===== config.mk =====
export PLATFORM = ihp-sg13g2
export DESIGN_NAME = fir_tap_sequencer
export DESIGN_NICKNAME = d
export VERILOG_FILES = /design/src/rtl/fir_pkg.sv /design/src/rtl/fir_delay_line.sv /design/src/rtl/fir_tap_sequencer.sv
export SDC_FILE = /design/constraint.sdc
export NUM_CORES = 1
export LEC_CHECK = 0
export CORE_AREA = 18 18 128 131
export DETAILED_ROUTE_END_ITERATION = 12
export DIE_AREA = 0 0 146 149
export DONT_BUFFER_PORTS = 1
export GPL_ROUTABILITY_DRIVEN = 0
export PLACE_DENSITY = 0.72
export SLEW_MARGIN = 20
export SYNTH_ARGS = -nofsm -noshare
export SYNTH_HDL_FRONTEND = slang
export SYNTH_SLANG_ARGS = --single-unit

===== constraint.sdc =====
create_clock -name iClk_12M -period 1.8 [get_ports iClk_12M]
set_input_delay 0.36 -clock iClk_12M [delete_from_list [all_inputs] [get_ports iClk_12M]]
set_output_delay 0.36 -clock iClk_12M [all_outputs]
set_load 0.02 [all_outputs]

===== src/rtl/fir_pkg.sv =====
// Shared sizes and state encoding for the FIR tap sequencer.
package fir_pkg;
  localparam int DEF_TAPS    = 10;
  localparam int DEF_COEFF_W = 16;
  localparam int DEF_DATA_W  = 3;
  localparam int DEF_ADDR_W  = 4;
  localparam int INSEL_W     = 4;

  typedef enum logic [1:0] {
    ST_IDLE  = 2'd0,
    ST_RUN   = 2'd1,
    ST_DRAIN = 2'd2
  } state_t;
endpackage


===== src/rtl/fir_delay_line.sv =====
// Sample delay line: shifts on enable, read by tap index.
module fir_delay_line
  import fir_pkg::*;
#(
  parameter int DEPTH = DEF_TAPS,
  parameter int W     = DEF_DATA_W,
  parameter int IDX_W = DEF_ADDR_W
) (
  input  logic             i_clk,
  input  logic             i_rst,
  input  logic             i_shift,
  input  logic [W-1:0]     i_din,
  input  logic [IDX_W-1:0] i_idx,
  output logic [W-1:0]     o_dout
);

  logic [W-1:0] r_dly [DEPTH];

  always_ff @(posedge i_clk) begin
    if (i_rst) begin
      for (int k = 0; k < DEPTH; k++) begin
        r_dly[k] <= '0;
      end
    end else if (i_shift) begin
      r_dly[0] <= i_din;
      for (int k = 1; k < DEPTH; k++) begin
        r_dly[k] <= r_dly[k-1];
      end
    end
  end

  assign o_dout = r_dly[i_idx];

endmodule


===== src/rtl/fir_tap_sequencer.sv =====
// Walks the coefficient SRAM once per accepted sample and feeds
// aligned (coefficient, delayed sample) pairs to the MAC.
module fir_tap_sequencer
  import fir_pkg::*;
#(
  parameter int TAPS    = DEF_TAPS,
  parameter int COEFF_W = DEF_COEFF_W,
  parameter int DATA_W  = DEF_DATA_W,
  parameter int ADDR_W  = DEF_ADDR_W
) (
  input  logic               iClk_12M,
  input  logic               iRst,
  input  logic               iEnSample,
  input  logic [DATA_W-1:0]  iFirIn,
  input  logic               iUpdate,
  input  logic [COEFF_W-1:0] iRdDt,
  output logic               oCsn,
  output logic [ADDR_W-1:0]  oAddr,
  output logic [COEFF_W-1:0] oCoeff,
  output logic [DATA_W-1:0]  oFirIn,
  output logic [3:0]         oInSel,
  output logic               oEnDelay,
  output logic               oBusy,
  output logic               oOverrun
);

  state_t r_state;
  state_t w_state_nxt;

  logic [ADDR_W-1:0]  r_tap;
  logic [ADDR_W-1:0]  w_tap_nxt;
  logic               r_drn;
  logic               w_drn_nxt;
  logic               w_accept;
  logic               w_last;

  logic               r_v1;
  logic [ADDR_W-1:0]  r_t1;
  logic [DATA_W-1:0]  w_dly_out;

  logic               r_csn;
  logic [COEFF_W-1:0] r_coeff;
  logic [DATA_W-1:0]  r_fir;
  logic [3:0]         r_insel;
  logic               r_endly;
  logic               r_busy;
  logic               r_ovr;

  assign w_last = (r_tap == ADDR_W'(TAPS - 1));

  always_comb begin
    w_state_nxt = r_state;
    w_tap_nxt   = r_tap;
    w_drn_nxt   = r_drn;
    w_accept    = 1'b0;
    unique case (r_state)
      ST_IDLE: begin
        if (iEnSample && !iUpdate) begin
          w_accept    = 1'b1;
          w_state_nxt = ST_RUN;
          w_tap_nxt   = '0;
        end
      end
      ST_RUN: begin
        if (w_last) begin
          w_state_nxt = ST_DRAIN;
          w_drn_nxt   = 1'b0;
        end else begin
          w_tap_nxt = r_tap + ADDR_W'(1);
        end
      end
      ST_DRAIN: begin
        w_drn_nxt = 1'b1;
        if (r_drn) begin
          w_state_nxt = ST_IDLE;
        end
      end
      default: begin
        w_state_nxt = ST_IDLE;
      end
    endcase
  end

  always_ff @(posedge iClk_12M) begin
    if (iRst) begin
      r_state <= ST_IDLE;
      r_tap   <= '0;
      r_drn   <= 1'b0;
    end else begin
      r_state <= w_state_nxt;
      r_tap   <= w_tap_nxt;
      r_drn   <= w_drn_nxt;
    end
  end

  // Read data arrives one cycle after the address, so the tap index
  // is carried one stage to line the sample up with its coefficient.
  always_ff @(posedge iClk_12M) begin
    if (iRst) begin
      r_csn   <= 1'b1;
      r_v1    <= 1'b0;
      r_t1    <= '0;
      r_coeff <= '0;
      r_fir   <= '0;
      r_insel <= '0;
      r_endly <= 1'b0;
      r_busy  <= 1'b0;
      r_ovr   <= 1'b0;
    end else begin
      r_csn  <= (w_state_nxt != ST_RUN);
      r_busy <= (w_state_nxt != ST_IDLE);
      r_v1   <= ~r_csn;
      r_t1   <= r_tap;
      if (r_v1) begin
        r_coeff <= iRdDt;
        r_fir   <= w_dly_out;
        r_insel <= INSEL_W'(r_t1) + 4'd1;
        r_endly <= (r_t1 == ADDR_W'(TAPS - 1));
      end else begin
        r_insel <= '0;
        r_endly <= 1'b0;
      end
      if (iEnSample && r_busy) begin
        r_ovr <= 1'b1;
      end
    end
  end

  fir_delay_line #(
    .DEPTH (TAPS),
    .W     (DATA_W),
    .IDX_W (ADDR_W)
  ) u_dly (
    .i_clk   (iClk_12M),
    .i_rst   (iRst),
    .i_shift (w_accept),
    .i_din   (iFirIn),
    .i_idx   (r_t1),
    .o_dout  (w_dly_out)
  );

  assign oCsn     = r_csn;
  assign oAddr    = r_tap;
  assign oCoeff   = r_coeff;
  assign oFirIn   = r_fir;
  assign oInSel   = r_insel;
  assign oEnDelay = r_endly;
  assign oBusy    = r_busy;
  assign oOverrun = r_ovr;

endmodule


===== ihp-sg13g2_excerpts/config.mk =====
# Excerpt of ihp-sg13g2/config.mk
# The design's config.mk overrides what is set with ?=.
export DONT_USE_CELLS += \
sg13g2_lgcp_1 \
sg13g2_sighold \
sg13g2_slgcp_1 \
sg13g2_dfrbp_2
export MIN_ROUTING_LAYER    ?= Metal2
export MAX_ROUTING_LAYER    ?= Metal5

===== ihp-sg13g2_excerpts/tech.lef =====
# Excerpt of ihp-sg13g2/lef/sg13g2_tech.lef
LAYER Metal2
  TYPE ROUTING ;
  DIRECTION VERTICAL ;
  PITCH 0.48 ;
  WIDTH 0.20 ;
END Metal2
LAYER Metal3
  TYPE ROUTING ;
  DIRECTION HORIZONTAL ;
  PITCH 0.42 ;
  WIDTH 0.20 ;
END Metal3
LAYER Metal4
  TYPE ROUTING ;
  DIRECTION VERTICAL ;
  PITCH 0.48 ;
  WIDTH 0.20 ;
END Metal4
LAYER Metal5
  TYPE ROUTING ;
  DIRECTION HORIZONTAL ;
  PITCH 0.42 ;
  WIDTH 0.20 ;
END Metal5
# Excerpt of ihp-sg13g2/lef/sg13g2_stdcell.lef
SITE CoreSite
  CLASS CORE ;
  SIZE 0.48 BY 3.78 ;
END CoreSite

===== ihp-sg13g2_excerpts/setRC.tcl =====
# Excerpt of ihp-sg13g2/setRC.tcl
# kohm/um and pF/um, for estimates until the routed wires are extracted.
set_layer_rc -layer Metal2 -resistance 2.53519E-03 -capacitance 1.69121E-04
set_layer_rc -layer Metal3 -resistance 1.54329E-03 -capacitance 1.82832E-04
set_layer_rc -layer Metal4 -resistance 6.31424E-04 -capacitance 1.66454E-04
set_layer_rc -layer Metal5 -resistance 6.84051E-04 -capacitance 8.57431E-05
set_wire_rc -signal -resistance 2.07259E-03 -capacitance 1.73072E-04
set_wire_rc -clock -resistance 2.48603E-03 -capacitance 1.44812E-04

===== ihp-sg13g2_excerpts/cells.lib =====
/* Excerpt of the cell library that the flow read, with its values unchanged. Cells: for some kinds
   of gate, the type with the most instances after synthesis of the first run. Some cells of the
   worst setup path after layout of the first run are included. Some of that path's arcs have their
   delay table, in full. Other cells, attributes and tables are omitted. */
/* ihp-sg13g2/lib/sg13g2_stdcell_typ_1p20V_25C.lib */
library (sg13g2_stdcell_typ_1p20V_25C) {
  delay_model : table_lookup;
  capacitive_load_unit (1,pf);
  leakage_power_unit : "1pW";
  time_unit : "1ns";
  voltage_unit : "1V";
  input_threshold_pct_fall : 50;
  input_threshold_pct_rise : 50;
  nom_temperature : 25;
  nom_voltage : 1.2;
  output_threshold_pct_fall : 50;
  output_threshold_pct_rise : 50;
  slew_lower_threshold_pct_fall : 20;
  slew_lower_threshold_pct_rise : 20;
  slew_upper_threshold_pct_fall : 80;
  slew_upper_threshold_pct_rise : 80;
  operating_conditions (sg13g2_stdcell_typ_1p20V_25C) {
    process : 1;
    temperature : 25;
    voltage : 1.2;
  }
  lu_table_template (TIMING_DELAY_7x7ds1) {
    variable_1 : input_net_transition;
    variable_2 : total_output_net_capacitance;
  }
  cell (sg13g2_a21oi_1) {
    area : 9.072;
    pin (Y) {
      direction : "output";
      function : "!((A1*A2)+B1)";
      timing () {
        related_pin : "A1";
        timing_sense : negative_unate;
        timing_type : combinational;
        cell_rise (TIMING_DELAY_7x7ds1) {
          index_1 ("0.0186, 0.0966, 0.174, 0.3294, 0.6408, 1.263, 2.5074");
          index_2 ("0.001, 0.0234, 0.039, 0.0648, 0.108, 0.18, 0.3");
          values ( \
            "0.0469102, 0.178703, 0.268736, 0.417645, 0.666346, 1.08112, 1.77306", \
            "0.0726478, 0.211162, 0.301619, 0.450773, 0.700058, 1.11469, 1.80719", \
            "0.0867366, 0.238452, 0.33006, 0.479457, 0.728737, 1.14493, 1.8359", \
            "0.104241, 0.286579, 0.384197, 0.536899, 0.787412, 1.20277, 1.8944", \
            "0.123357, 0.362764, 0.476565, 0.644055, 0.90416, 1.32262, 2.015", \
            "0.142695, 0.469674, 0.613915, 0.814119, 1.10644, 1.5496, 2.25152", \
            "0.167298, 0.610371, 0.806202, 1.06678, 1.42268, 1.93598, 2.69387" \
          );
        }
      }
    }
    pin (A1) {
      direction : "input";
      capacitance : 0.00301392;
      rise_capacitance : 0.00298592;
      fall_capacitance : 0.00304192;
    }
    pin (A2) {
      direction : "input";
      capacitance : 0.00304949;
      rise_capacitance : 0.00309582;
      fall_capacitance : 0.00300316;
    }
    pin (B1) {
      direction : "input";
      capacitance : 0.00287829;
      rise_capacitance : 0.0029488;
      fall_capacitance : 0.00280779;
    }
  }
  cell (sg13g2_a21oi_2) {
    area : 14.5152;
    cell_leakage_power : 228.946;
    pin (Y) {
      direction : "output";
      function : "!((A1*A2)+B1)";
    }
    pin (A1) {
      direction : "input";
      capacitance : 0.00581304;
      rise_capacitance : 0.00575811;
      fall_capacitance : 0.00586796;
    }
    pin (A2) {
      direction : "input";
      capacitance : 0.00608028;
      rise_capacitance : 0.00617136;
      fall_capacitance : 0.0059892;
    }
    pin (B1) {
      direction : "input";
      capacitance : 0.00564011;
      rise_capacitance : 0.00578165;
      fall_capacitance : 0.00549856;
    }
  }
  cell (sg13g2_buf_1) {
    area : 7.2576;
    cell_leakage_power : 110.317;
    pin (X) {
      direction : "output";
      function : "A";
    }
    pin (A) {
      direction : "input";
      capacitance : 0.00226339;
      rise_capacitance : 0.00229273;
      fall_capacitance : 0.00223405;
    }
  }
  cell (sg13g2_dfrbpq_1) {
    area : 48.9888;
    cell_leakage_power : 510.516;
    pin (Q) {
      direction : "output";
      function : "IQ";
    }
    pin (CLK) {
      direction : "input";
      capacitance : 0.00276968;
      rise_capacitance : 0.00296935;
      fall_capacitance : 0.00253673;
    }
    pin (D) {
      direction : "input";
      capacitance : 0.00141962;
      rise_capacitance : 0.00140953;
      fall_capacitance : 0.00142972;
    }
    pin (RESET_B) {
      direction : "input";
      capacitance : 0.00508666;
      rise_capacitance : 0.00509659;
      fall_capacitance : 0.00507838;
    }
    ff (IQ,IQN) {
      clear : "RESET_B'";
      clocked_on : "CLK";
      next_state : "D";
    }
  }
  cell (sg13g2_nand2_1) {
    area : 7.2576;
    cell_leakage_power : 81.2456;
    pin (Y) {
      direction : "output";
      function : "!(A*B)";
      timing () {
        related_pin : "B";
        timing_sense : negative_unate;
        timing_type : combinational;
        cell_fall (TIMING_DELAY_7x7ds1) {
          index_1 ("0.0186, 0.0966, 0.174, 0.3294, 0.6408, 1.263, 2.5074");
          index_2 ("0.001, 0.0234, 0.039, 0.0648, 0.108, 0.18, 0.3");
          values ( \
            "0.0350609, 0.128175, 0.191859, 0.297118, 0.473446, 0.766725, 1.25585", \
            "0.0596944, 0.16506, 0.229528, 0.335047, 0.5114, 0.805367, 1.2942", \
            "0.0739712, 0.196359, 0.264002, 0.370969, 0.547623, 0.84148, 1.33094", \
            "0.0923331, 0.247586, 0.323694, 0.43819, 0.618674, 0.913244, 1.40263", \
            "0.116725, 0.327295, 0.421046, 0.55329, 0.750662, 1.05624, 1.54838", \
            "0.151386, 0.445147, 0.56843, 0.735453, 0.970356, 1.31214, 1.83084", \
            "0.202186, 0.606791, 0.781096, 1.00635, 1.30755, 1.72415, 2.31785" \
          );
        }
      }
    }
    pin (A) {
      direction : "input";
      capacitance : 0.00288593;
      rise_capacitance : 0.00292764;
      fall_capacitance : 0.00284422;
    }
    pin (B) {
      direction : "input";
      capacitance : 0.00297812;
      rise_capacitance : 0.00309603;
      fall_capacitance : 0.0028602;
    }
  }
  cell (sg13g2_nor4_2) {
    area : 21.7728;
    pin (Y) {
      direction : "output";
      function : "!(A+B+C+D)";
      timing () {
        related_pin : "B";
        timing_sense : negative_unate;
        timing_type : combinational;
        cell_rise (TIMING_DELAY_7x7ds1) {
          index_1 ("0.0186, 0.0966, 0.174, 0.3294, 0.6408, 1.263, 2.5074");
          index_2 ("0.001, 0.0468, 0.078, 0.1296, 0.216, 0.36, 0.6");
          values ( \
            "0.106402, 0.381209, 0.565723, 0.870422, 1.38039, 2.23012, 3.64633", \
            "0.131772, 0.407908, 0.592791, 0.898184, 1.40872, 2.25888, 3.6756", \
            "0.148284, 0.429142, 0.614416, 0.91995, 1.43094, 2.28123, 3.69725", \
            "0.171035, 0.469407, 0.655678, 0.961455, 1.47611, 2.32276, 3.73989", \
            "0.198486, 0.541047, 0.735455, 1.04524, 1.55715, 2.40812, 3.82583", \
            "0.229612, 0.652975, 0.869757, 1.19948, 1.724, 2.5772, 3.99471", \
            "0.283305, 0.82364, 1.08197, 1.45514, 2.02385, 2.90841, 4.33699" \
          );
        }
      }
    }
    pin (A) {
      direction : "input";
      capacitance : 0.00575888;
      rise_capacitance : 0.00569235;
      fall_capacitance : 0.0058254;
    }
    pin (B) {
      direction : "input";
      capacitance : 0.00571716;
      rise_capacitance : 0.00569981;
      fall_capacitance : 0.0057345;
    }
    pin (C) {
      direction : "input";
      capacitance : 0.00567206;
      rise_capacitance : 0.00570015;
      fall_capacitance : 0.00564397;
    }
    pin (D) {
      direction : "input";
      capacitance : 0.00553397;
      rise_capacitance : 0.00571868;
      fall_capacitance : 0.00534926;
    }
  }
}

=== Cells and area after synthesis of the first run, for the excerpt's cell types ===
{| class="wikitable"
|+ Cells by type
! cell !! count !! area (µm²)
|-
| dfrbpq_1 || 69 || 3380.2
|-
| nand2_1 || 56 || 406.4
|-
| a21oi_2 || 27 || 391.9
|-
| a21oi_1 || 24 || 217.7
|-
| buf_1 || 15 || 108.9
|-
| nor4_2 || 2 || 43.5
|-
| types not in the excerpt (24) || 124 || 1377.0
|-
| total || 317 || 5925.7
|}

=== Worst setup path after layout of the first run, arc by arc ===
Extracted parasitics: loads include the wires, and delays are computed at the effective capacitance, not at the whole load.

* Kind: register to register
* Clock arrival at the launching flip-flop: 0.3324 ns

{| class="wikitable"
|+ Arc by arc
! cell !! timing arc !! edge in and out !! wire delay to the input (ns) !! input transition (ns) !! output load (pF) !! cell delay (ns) !! arrival at the output (ns)
|-
| dfrbpq_1 || CLK to Q || rise to fall || 0.0000 || 0.0330 || 0.0213 || 0.2108 || 0.5432
|-
| nor4_2 || B to Y || fall to rise || 0.0003 || 0.0731 || 0.0407 || 0.3627 || 0.9062
|-
| buf_1 || A to X || rise to rise || 0.0011 || 0.3853 || 0.0419 || 0.2622 || 1.1694
|-
| nand2_1 || B to Y || rise to fall || 0.0004 || 0.1767 || 0.0041 || 0.0913 || 1.2611
|-
| a21oi_1 || A1 to Y || fall to rise || 0.0000 || 0.0530 || 0.0023 || 0.0662 || 1.3274
|}

* Data arrival time: 1.3274 ns
* Required time: 2.0128 ns
* Slack: 0.6854 ns

==> out/metrics.csv, run 1 <==
metric;value;unit
slew margin rel.;84.63;%
routed length on Metal2;5.594;mm
pre-CTS setup slack;523.9;ps
Slew @ Worst Pin;385.3;ps
Worst EP arrival;1330;ps
Reg-to-Reg Start;r_state[1];
hold buffers post-CTS;0;
Mapped Area;5926;sq um
WL final;9.242;mm
Worst IR Drop VDD;4.859;mV
largest net degree at the start of global routing;64;
Worst-Skew Late Latency;330;ps
Synth area leader;dfrbpq_1;
switching power;0.5228;mW
IO buf count;0;
via/cell ratio;5.387;
vias in the first global route;2396;
Hold Path Class;primary input to flip-flop;
Critical Path RT;2010;ps
Switching Share;15.59;%
area grow syn2layout;14.79;%
setup bufs post-CTS;0;
Metal3 wire length;3.608;mm
Yosys Warn Count;7;
Antenna Cells;0;
Vias;2214;
r2r worst-path depth;4;
Die Height;149;microns
Critical Path Start Type;flip-flop;
CP Capture Type;flip-flop;
setup slack, reg-to-reg;690;ps
post-synthesis register bit count;69;
global-route wire length before repair;14.75;mm
Max Clk Rate;0.8972;GHz
Critical Path Fanout Max;8;
Period Utilization, post-route;61.92;%
max-fanout violation count;1;
ranking of synthesized cells by area;dfrbpq_1 (57%), nand2_1 (6.9%), a21oi_2 (6.6%), nand2_2 (5.0%), a21oi_1 (3.7%);
sequential share of power;63.5;%
final setup violating endpoints;0;
Final nets;425;
CTS tree;done;
register area share after synthesis;57.04;%
Hold WS;82.04;ps
post-route ant nets;0;
clock skew;3.363;ps
Die ar.;21750;sq um
Avg Synthesized Cell Area;18.69;sq um
CTS Buf Count;17;
grt total ovfl;0;
initial antenna violation count;0;
Worst R2R End;u_dly.r_dly[5][1];
Die Wd;146;microns
Internal;2.830;mW
I/O Pins;54;
Netlist cell types;30;
CTS resizes;0;
core area;12000;sq um
Max Cap Viol;0;
FP Rows;29;
Longest Clk Path Bufs;2;
leakage;350.7;nW
Cell Pwr Density;492.9;nW/um^2
Worst Slack Setup Final;685.4;ps
initial core utilization;49.40;%
commonest cells after routing, fill and taps aside;dfrbpq_1 (69), tiehi (69), nand2_1 (56);
Root Driver;buf_4;
fin cells;411;
fin. max-slew vios;0;
share of cells above drive strength 1;18.25;%
gr usage total;6.094;%
outcome;complete, but fails checks;
1st-iter DRT viols;97;
clock sink count;69;
hold_sp;iRst;
WL Metal4;39;microns
Max Used Layer;Metal4;
RSZ-0062 raised after global routing;no;
clk slew on worst S/H paths;30;ps
violated checks;fanout limit;
hold path endpoint;u_dly.r_dly[8][2];
placed insts;383;
Post-route DRC;0;
H-tree depth;4;
First-pass DRT Iterations;4;
Tapcell Cnt;0;
crit path time final;1115;ps
Setup CP Type;flip-flop to flip-flop;
top cell type's share of synthesized area;57.04;%
hold path depth;1;
Fin Setup TNS;0;ps
Detailed Place HPWL;6.735;mm
Logic pwr share;3.0;%
wire length per cell;22.49;microns
final hold violation count;0;
Clk pwr share;33.5;%
Post-Synthesis Cells;317;
## kinds of logic (layout without fill, tap and decap cells)
group	count (synthesis)	in the layout	synth area share, %
AOI/OAI and AO/OA	63	63	12.31
xor gates and xnor gates	5	5	1.225
buffers and inverters	25	51	3.950
DFF	69	69	57.04
muxes	9	9	3.766
other	1	69	0.1225
and+or+nand+nor	145	145	21.59
## how the worst max path moves through the flow
stage                    start                 to  slack [ps]  cells after the start
global route        r_state[1]  u_dly.r_dly[5][1]         570                      4
finish              r_state[1]  u_dly.r_dly[5][1]         690                      4
CTS                 r_state[1]  u_dly.r_dly[5][1]         650                      4
floorplan            iEnSample  u_dly.r_dly[1][0]         710                      5
detailed placement   iEnSample  u_dly.r_dly[5][1]         520                      5
global placement     iEnSample  u_dly.r_dly[5][1]         550                      5
## cells in the mapped netlist (all sizes together)
cell,instances
nor4,2
xnor2,2
o21ai,8
mux4,3
nor2,14
or4,1
xor2,3
a221oi,1
or2,3
buf,21
nor3,3
nor2b,5
mux2,6
tiehi,1
a22oi,3
a21oi,51
dfrbpq,69
inv,4
and4,1
nand2b,24
nand3,6
nand4,1
and2,2
nand2,83
## final cells by class
cell class / count / area, sq um
clock buffers: 17 / 391.9
clock inverters: 11 / 59.88
fillers: 660 / 5195
inverters: 4 / 27.22
multi-input cells: 222 / 2304
flip-flops and latches: 69 / 3380
tie cells: 69 / 500.8
repair buffers: 19 / 137.9
## power groups by stage
stage	Clock [mW]	Combinational, mW	Sequential, mW
floorplan	0	0.102	2.15
global placement	0	0.0960	2.15
detailed placement	0	0.0981	2.15
CTS	1.15	0.0985	2.13
global route	1.22	0.114	2.13
finish	1.12	0.100	2.13
## worst max-delay path, stage by stage (launching register included)
cell      delay, ps
dfrbpq_1        210
nor4_2          360
buf_1           260
nand2_1          90
a21oi_1          70
## metal layers
metal,vias to the layer above,global-route usage (%)
Metal1,1224,-
Metal2,980,16.93
Metal3,10,8.626
Metal4,0,0
Metal5,-,0
## per-stage QoR
| step | utilization, % | area (sq um) | power [mW] |
|---|---|---|---|
| floorplan | - | 6419 | 2.247 |
| global placement | 52.93 | 6350 | 2.248 |
| detailed placement | 52.93 | 6350 | 2.251 |
| CTS | 56.70 | 6802 | 3.380 |
| global route | 56.70 | 6802 | 3.460 |
| finish | 56.70 | 6802 | 3.353 |
## registers in the layout, indices dropped and copies added, names as in the netlist, 2 cells and up
| signal | cells |
|---|---|
| oCoeff | 16 |
| oAddr | 4 |
| r_state | 2 |
| oInSel | 4 |
| oFirIn | 3 |
| u_dly.r_dly | 30 |
| r_t1 | 4 |
No activity file was read; power rests on OpenSTA's default activity.
==> run 2, diff against run 1 <==
- clock period: 1.8 -> 1.1 ns (I/O delays scaled with it)
==> out/metrics.csv, run 2 (same netlist as run 1, synthesis figures left out) <==
metric;value;unit;change
Hold WS;4.874;ps;was 82.04 ps
setup bufs post-CTS;0;;unchanged
max-fanout violation count;2;;was 1
Cell Pwr Density;757.2;nW/um^2;was 492.9 nW/um^2
gr usage total;6.173;%;was 6.094%
Critical Path Fanout Max;8;;unchanged
Max Clk Rate;0.9767;GHz;was 0.8972 GHz
clock skew;3.295;ps;was 3.363 ps
Logic pwr share;4.3;%;was 3.0%
largest net degree at the start of global routing;64;;unchanged
Die Height;149;microns;unchanged
CP Capture Type;flip-flop;;unchanged
Storage cell area;3382;sq um;was 3380 sq um
slew margin rel.;91.32;%;was 84.63%
CTS Buf Count;17;;unchanged
outcome;complete, but fails checks;;unchanged
Detailed Place HPWL;6.686;mm;was 6.735 mm
number of flip-flops in the largest register;30;;unchanged
FP Rows;29;;unchanged
I/O Pins;54;;unchanged
Longest Clk Path Bufs;2;;unchanged
Vias;2317;;was 2214
Multi-input gate area;2310;sq um;was 2304 sq um
switching power;0.8734;mW;was 0.5228 mW
commonest non-fill, non-tap cell in the layout;tiehi;;
IO buf count;0;;unchanged
clock sink count;69;;unchanged
Fin Setup TNS;0;ps;unchanged
Critical Path RT;1310;ps;was 2010 ps
RSZ-0062 raised after global routing;no;;unchanged
Die ar.;21750;sq um;unchanged
Max Cap Viol;0;;unchanged
Setup CP Type;flip-flop to flip-flop;;unchanged
Clk pwr share;32.9;%;was 33.5%
Worst-Skew Late Latency;330;ps;about the same
Biggest register;u_dly.r_dly;;unchanged
Antenna Cells;0;;unchanged
Tapcell Cnt;0;;unchanged
Hold Path Class;primary input to flip-flop;;unchanged
Die Wd;146;microns;unchanged
global-route wire length before repair;14.90;mm;was 14.75 mm
1st-iter DRT viols;70;;was 97
Internal;4.681;mW;was 2.830 mW
vias in the first global route;2427;;was 2396
final setup violating endpoints;0;;unchanged
Post-route DRC;0;;unchanged
Switching Share;15.72;%;was 15.59%
Final nets;457;;was 425
via/cell ratio;5.230;;was 5.387
post-route ant nets;0;;unchanged
final hold violation count;0;;unchanged
core area;12000;sq um;unchanged
clk slew on worst S/H paths;30;ps;about the same
Design Area, Final;7336;sq um;was 6802 sq um
H-tree depth;4;;unchanged
fin. max-slew vios;0;;unchanged
Critical Path Start Type;flip-flop;;unchanged
Root Driver;buf_4;;unchanged
Worst IR Drop VDD;8.183;mV;was 4.859 mV
area grow syn2layout;23.79;%;was 14.79%
CTS tree;done;;unchanged
Period Utilization, post-route;93.07;%;was 61.92%
fin cells;443;;was 411
initial antenna violation count;0;;unchanged
commonest cells after routing, fill and taps aside;tiehi (69), dfrbpq_1 (68), nand2_1 (56);;was dfrbpq_1 (69), tiehi (69), nand2_1 (56)
share of cells above drive strength 1;19.41;%;was 18.25%
placed cell area;6419;sq um;was 6350 sq um
violated checks;fanout limit;;unchanged
leakage;334.6;nW;was 350.7 nW
Slew @ Worst Pin;217.6;ps;was 385.3 ps
wire length per cell;21.90;microns;was 22.49 microns
placed insts;389;;was 383
crit path time final;1024;ps;was 1115 ps
First-pass DRT Iterations;4;;unchanged
WL final;9.700;mm;was 9.242 mm
Worst EP arrival;1240;ps;was 1330 ps
sequential share of power;62.8;%;was 63.5%
grt total ovfl;0;;unchanged
fillers;608;;was 660
initial core utilization;49.40;%;unchanged
run 2: area by class of cell:
class,count,area share [%]
clock buffer,17,5.343
tie,69,6.827
clock inverter,11,0.8162
multi-input combinational,222,31.49
timing repair buffer,51,9.053
sequential,69,46.10
inverter,4,0.3710
run 2: worst max-delay path: stages, from the launching register on:
cell and delay, ps:
dfrbpq_2 210, buf_2 110, nand2b_1 120, a21oi_2 90
dlygate4sd3_1 370
run 2: routing by layer:
layer,global-route usage (%),routed length (microns),part of all wire [%],up-vias
Metal1,-,-,-,1280
Metal5,0,0,0,-
Metal4,0,51,0.53,0
Metal3,8.706,3809,39,18
Metal2,17.19,5839,60,1019
run 2: path summary, 6_finish.rpt:
path,to,slack [ps],start,cells after the start
setup / recovery,oCoeff[0],80,r_v1,4
hold / removal,oCoeff[6],5,iRdDt[6],2
setup reg to reg,oCoeff[0],80,r_v1,4
hold reg to reg,u_dly.r_dly[3][0],300,u_dly.r_dly[2][0],2
run 2: metrics by stage:
step	power, mW	utilization (%)	worst slack [ps]
2_1_floorplan	3.677	-	152.1
3_3_place_gp	3.684	53.51	140.0
3_5_place_dp	3.687	53.51	114.8
4_1_cts	5.536	59.32	20.47
5_1_grt	5.725	61.15	25.76
6_report	5.555	61.15	76.18
run 2: power groups by stage:
stage	clock network (mW)	logic (mW)	registers [mW]
after floorplan	0	0.167	3.51
after global placement	0	0.164	3.52
after detailed placement	0	0.166	3.52
after CTS	1.87	0.185	3.49
after global routing	1.97	0.267	3.49
final	1.83	0.240	3.49
run 2: timing repair:
item,in CTS,in global routing
resized for setup,0,4
hold buffers,15,11
hold endpoints to repair,60,41
setup endpoints to repair,0,5
==> run 3, diff against run 2 <==
- CELL_PAD_IN_SITES_DETAIL_PLACEMENT: unset -> 1
- CELL_PAD_IN_SITES_GLOBAL_PLACEMENT: unset -> 2
- CORE_AREA: 18 18 128 131 -> 18 18 138 141
- DIE_AREA: 0 0 146 149 -> 0 0 156 159
- PLACE_DENSITY: 0.72 -> 0.85
==> out/metrics.csv, run 3 (same netlist as run 1, synthesis figures left out) <==
metric;value;unit;change
outcome;complete, but fails checks;;unchanged
violated checks;fanout limit;;unchanged
Die Height;159;microns;was 149 microns
Die Wd;156;microns;was 146 microns
Biggest register;u_dly.r_dly;;unchanged
commonest cells after routing, fill and taps aside;tiehi (69), dfrbpq_1 (68), nand2_1 (56);;unchanged
number of flip-flops in the largest register;30;;unchanged
hold path depth;2;;unchanged
core area;14460;sq um;was 12000 sq um
Critical Path Fanout Max;8;;unchanged
Worst IR Drop VDD;28.11;mV;was 8.183 mV
global-route wire length before repair;16.50;mm;was 14.90 mm
Hold Path Class;primary input to flip-flop;;unchanged
setup slack, reg-to-reg;90;ps;was 80 ps
GR Metal3 Demand/Resource;8.305;%;was 8.706%
hold path endpoint;u_dly.r_dly[7][2];;was oCoeff[6]
setup bufs post-CTS;0;;unchanged
Fin Setup TNS;0;ps;unchanged
Cell Pwr Density;757.7;nW/um^2;was 757.2 nW/um^2
Worst EP arrival;1230;ps;was 1240 ps
hold_sp;iRst;;was iRdDt[6]
Max Cap Viol;0;;unchanged
First-pass DRT Iterations;4;;unchanged
largest net degree at the start of global routing;64;;unchanged
Final nets;459;;was 457
Max Clk Rate;0.9860;GHz;was 0.9767 GHz
H-tree depth;4;;unchanged
1st-iter DRT viols;104;;was 70
share of cells above drive strength 1;19.55;%;was 19.41%
grt total ovfl;0;;unchanged
final hold violation count;0;;unchanged
Die ar.;24800;sq um;was 21750 sq um
post-route ant nets;0;;unchanged
via/cell ratio;5.245;;was 5.230
clk slew on worst S/H paths;30;ps;about the same
Worst-Skew Late Latency;330;ps;about the same
final setup violating endpoints;0;;unchanged
crit path time final;1014;ps;was 1024 ps
Reg-to-Reg Start;r_v1;;unchanged
CTS tree;done;;unchanged
Vias;2334;;was 2317
slew margin rel.;90.62;%;was 91.32%
WL final;10.94;mm;was 9.700 mm
Tapcell Cnt;0;;unchanged
Metal4 GRT Util;0.05395;%;was 0%
Setup CP Type;flip-flop to flip-flop;;unchanged
clock sink count;69;;unchanged
Critical Path Start Type;flip-flop;;unchanged
Worst R2R End;oCoeff[9];;was oCoeff[0]
CTS Buf Count;17;;unchanged
clock skew;4.049;ps;was 3.295 ps
area grow syn2layout;24.68;%;was 23.79%
Design Power;5.598;mW;was 5.555 mW
Root Driver;buf_4;;unchanged
Post-route DRC;0;;unchanged
r2r worst-path depth;4;;unchanged
Detailed Place HPWL;7.598;mm;was 6.686 mm
vias in the first global route;2476;;was 2427
commonest non-fill, non-tap cell in the layout;tiehi;;unchanged
initial core utilization;40.99;%;was 49.40%
final core occ;51.10;%;was 61.15%
wire length per cell;24.57;microns;was 21.90 microns
initial antenna violation count;0;;unchanged
gr busiest metal;Metal2;;unchanged
CP Capture Type;flip-flop;;unchanged
I/O Pins;54;;unchanged
Metal2 Usage GRT;16.27;%;was 17.19%
RSZ-0062 raised after global routing;no;;unchanged
Antenna Cells;0;;unchanged
gr usage total;5.950;%;was 6.173%
Slew @ Worst Pin;235.2;ps;was 217.6 ps
Critical Path RT;1310;ps;about the same
fin. max-slew vios;0;;unchanged
leakage;438.1;nW;was 334.6 nW
IO buf count;0;;unchanged
max-fanout violation count;2;;unchanged
Period Utilization, post-route;92.20;%;was 93.07%
Longest Clk Path Bufs;2;;unchanged
FP Rows;32;;was 29
## run 3: cell types whose count changed in the layout (fill, tap and decap cells not counted)
cell | before | now
buf_4 | 1 | 5
buf_1 | 17 | 15
buf_2 | 7 | 5
dlygate4sd3_1 | 25 | 27
a21oi_1 | 23 | 24
a21oi_2 | 28 | 27
## run 3: report_power, final
part,switching (mW),internal [mW]
Combinational,0.140,0.125
Sequential,0.0404,3.45
Clock,0.724,1.12
## run 3: layer usage
layer / wire (microns) / vias to the layer above
Metal5: 0 / -
Metal4: 19 / 0
Metal3: 3962 / 2
Metal2: 6953 / 1043
Metal1: - / 1289
## run 3: worst max-delay path, cell delays in order (launching register included)
cell and delay (ps):
dfrbpq_1 260, buf_2 160, nand2_1 60, a21oi_1 60, dlygate4sd3_1 360
## run 3: layout make-up
type,count,area (sq um)
clock buffers,17,391.9
clock inverters,11,59.88
fillers,967,7069
inverters,4,27.22
multi-input cells,222,2304
flip-flops and latches,69,3382
tie cells,69,500.8
repair buffers,53,722.1
## run 3: what timing repair did
action / in CTS / in global routing
hold endpoints to repair: 58 / 48
resized for setup: 0 / 3
hold buffers: 9 / 19
setup endpoints to repair: 0 / 3
## run 3: metrics by stage
step	hold slack, ps	cell area, sq um	cells	setup WS [ps]
2_1_floorplan	282.7	6419	385	152.1
3_3_place_gp	290.0	6441	389	138.3
3_5_place_dp	295.0	6441	389	60.27
4_1_cts	-47.41	7040	426	30.59
5_1_grt	47.00	7388	445	24.74
6_report	69.75	7388	445	85.83
## run 3: how the worst max path moves through the flow
stage	start	end	slack, ps	cells after the start
6_report	r_v1	oCoeff[9]	90	4
5_1_grt	r_v1	oCoeff[9]	20	4
4_1_cts	r_v1	oCoeff[9]	30	4
3_5_place_dp	r_t1[0]	oFirIn[1]	60	5
3_3_place_gp	r_t1[0]	oFirIn[0]	140	5
2_1_floorplan	iEnSample	u_dly.r_dly[1][0]	150	5
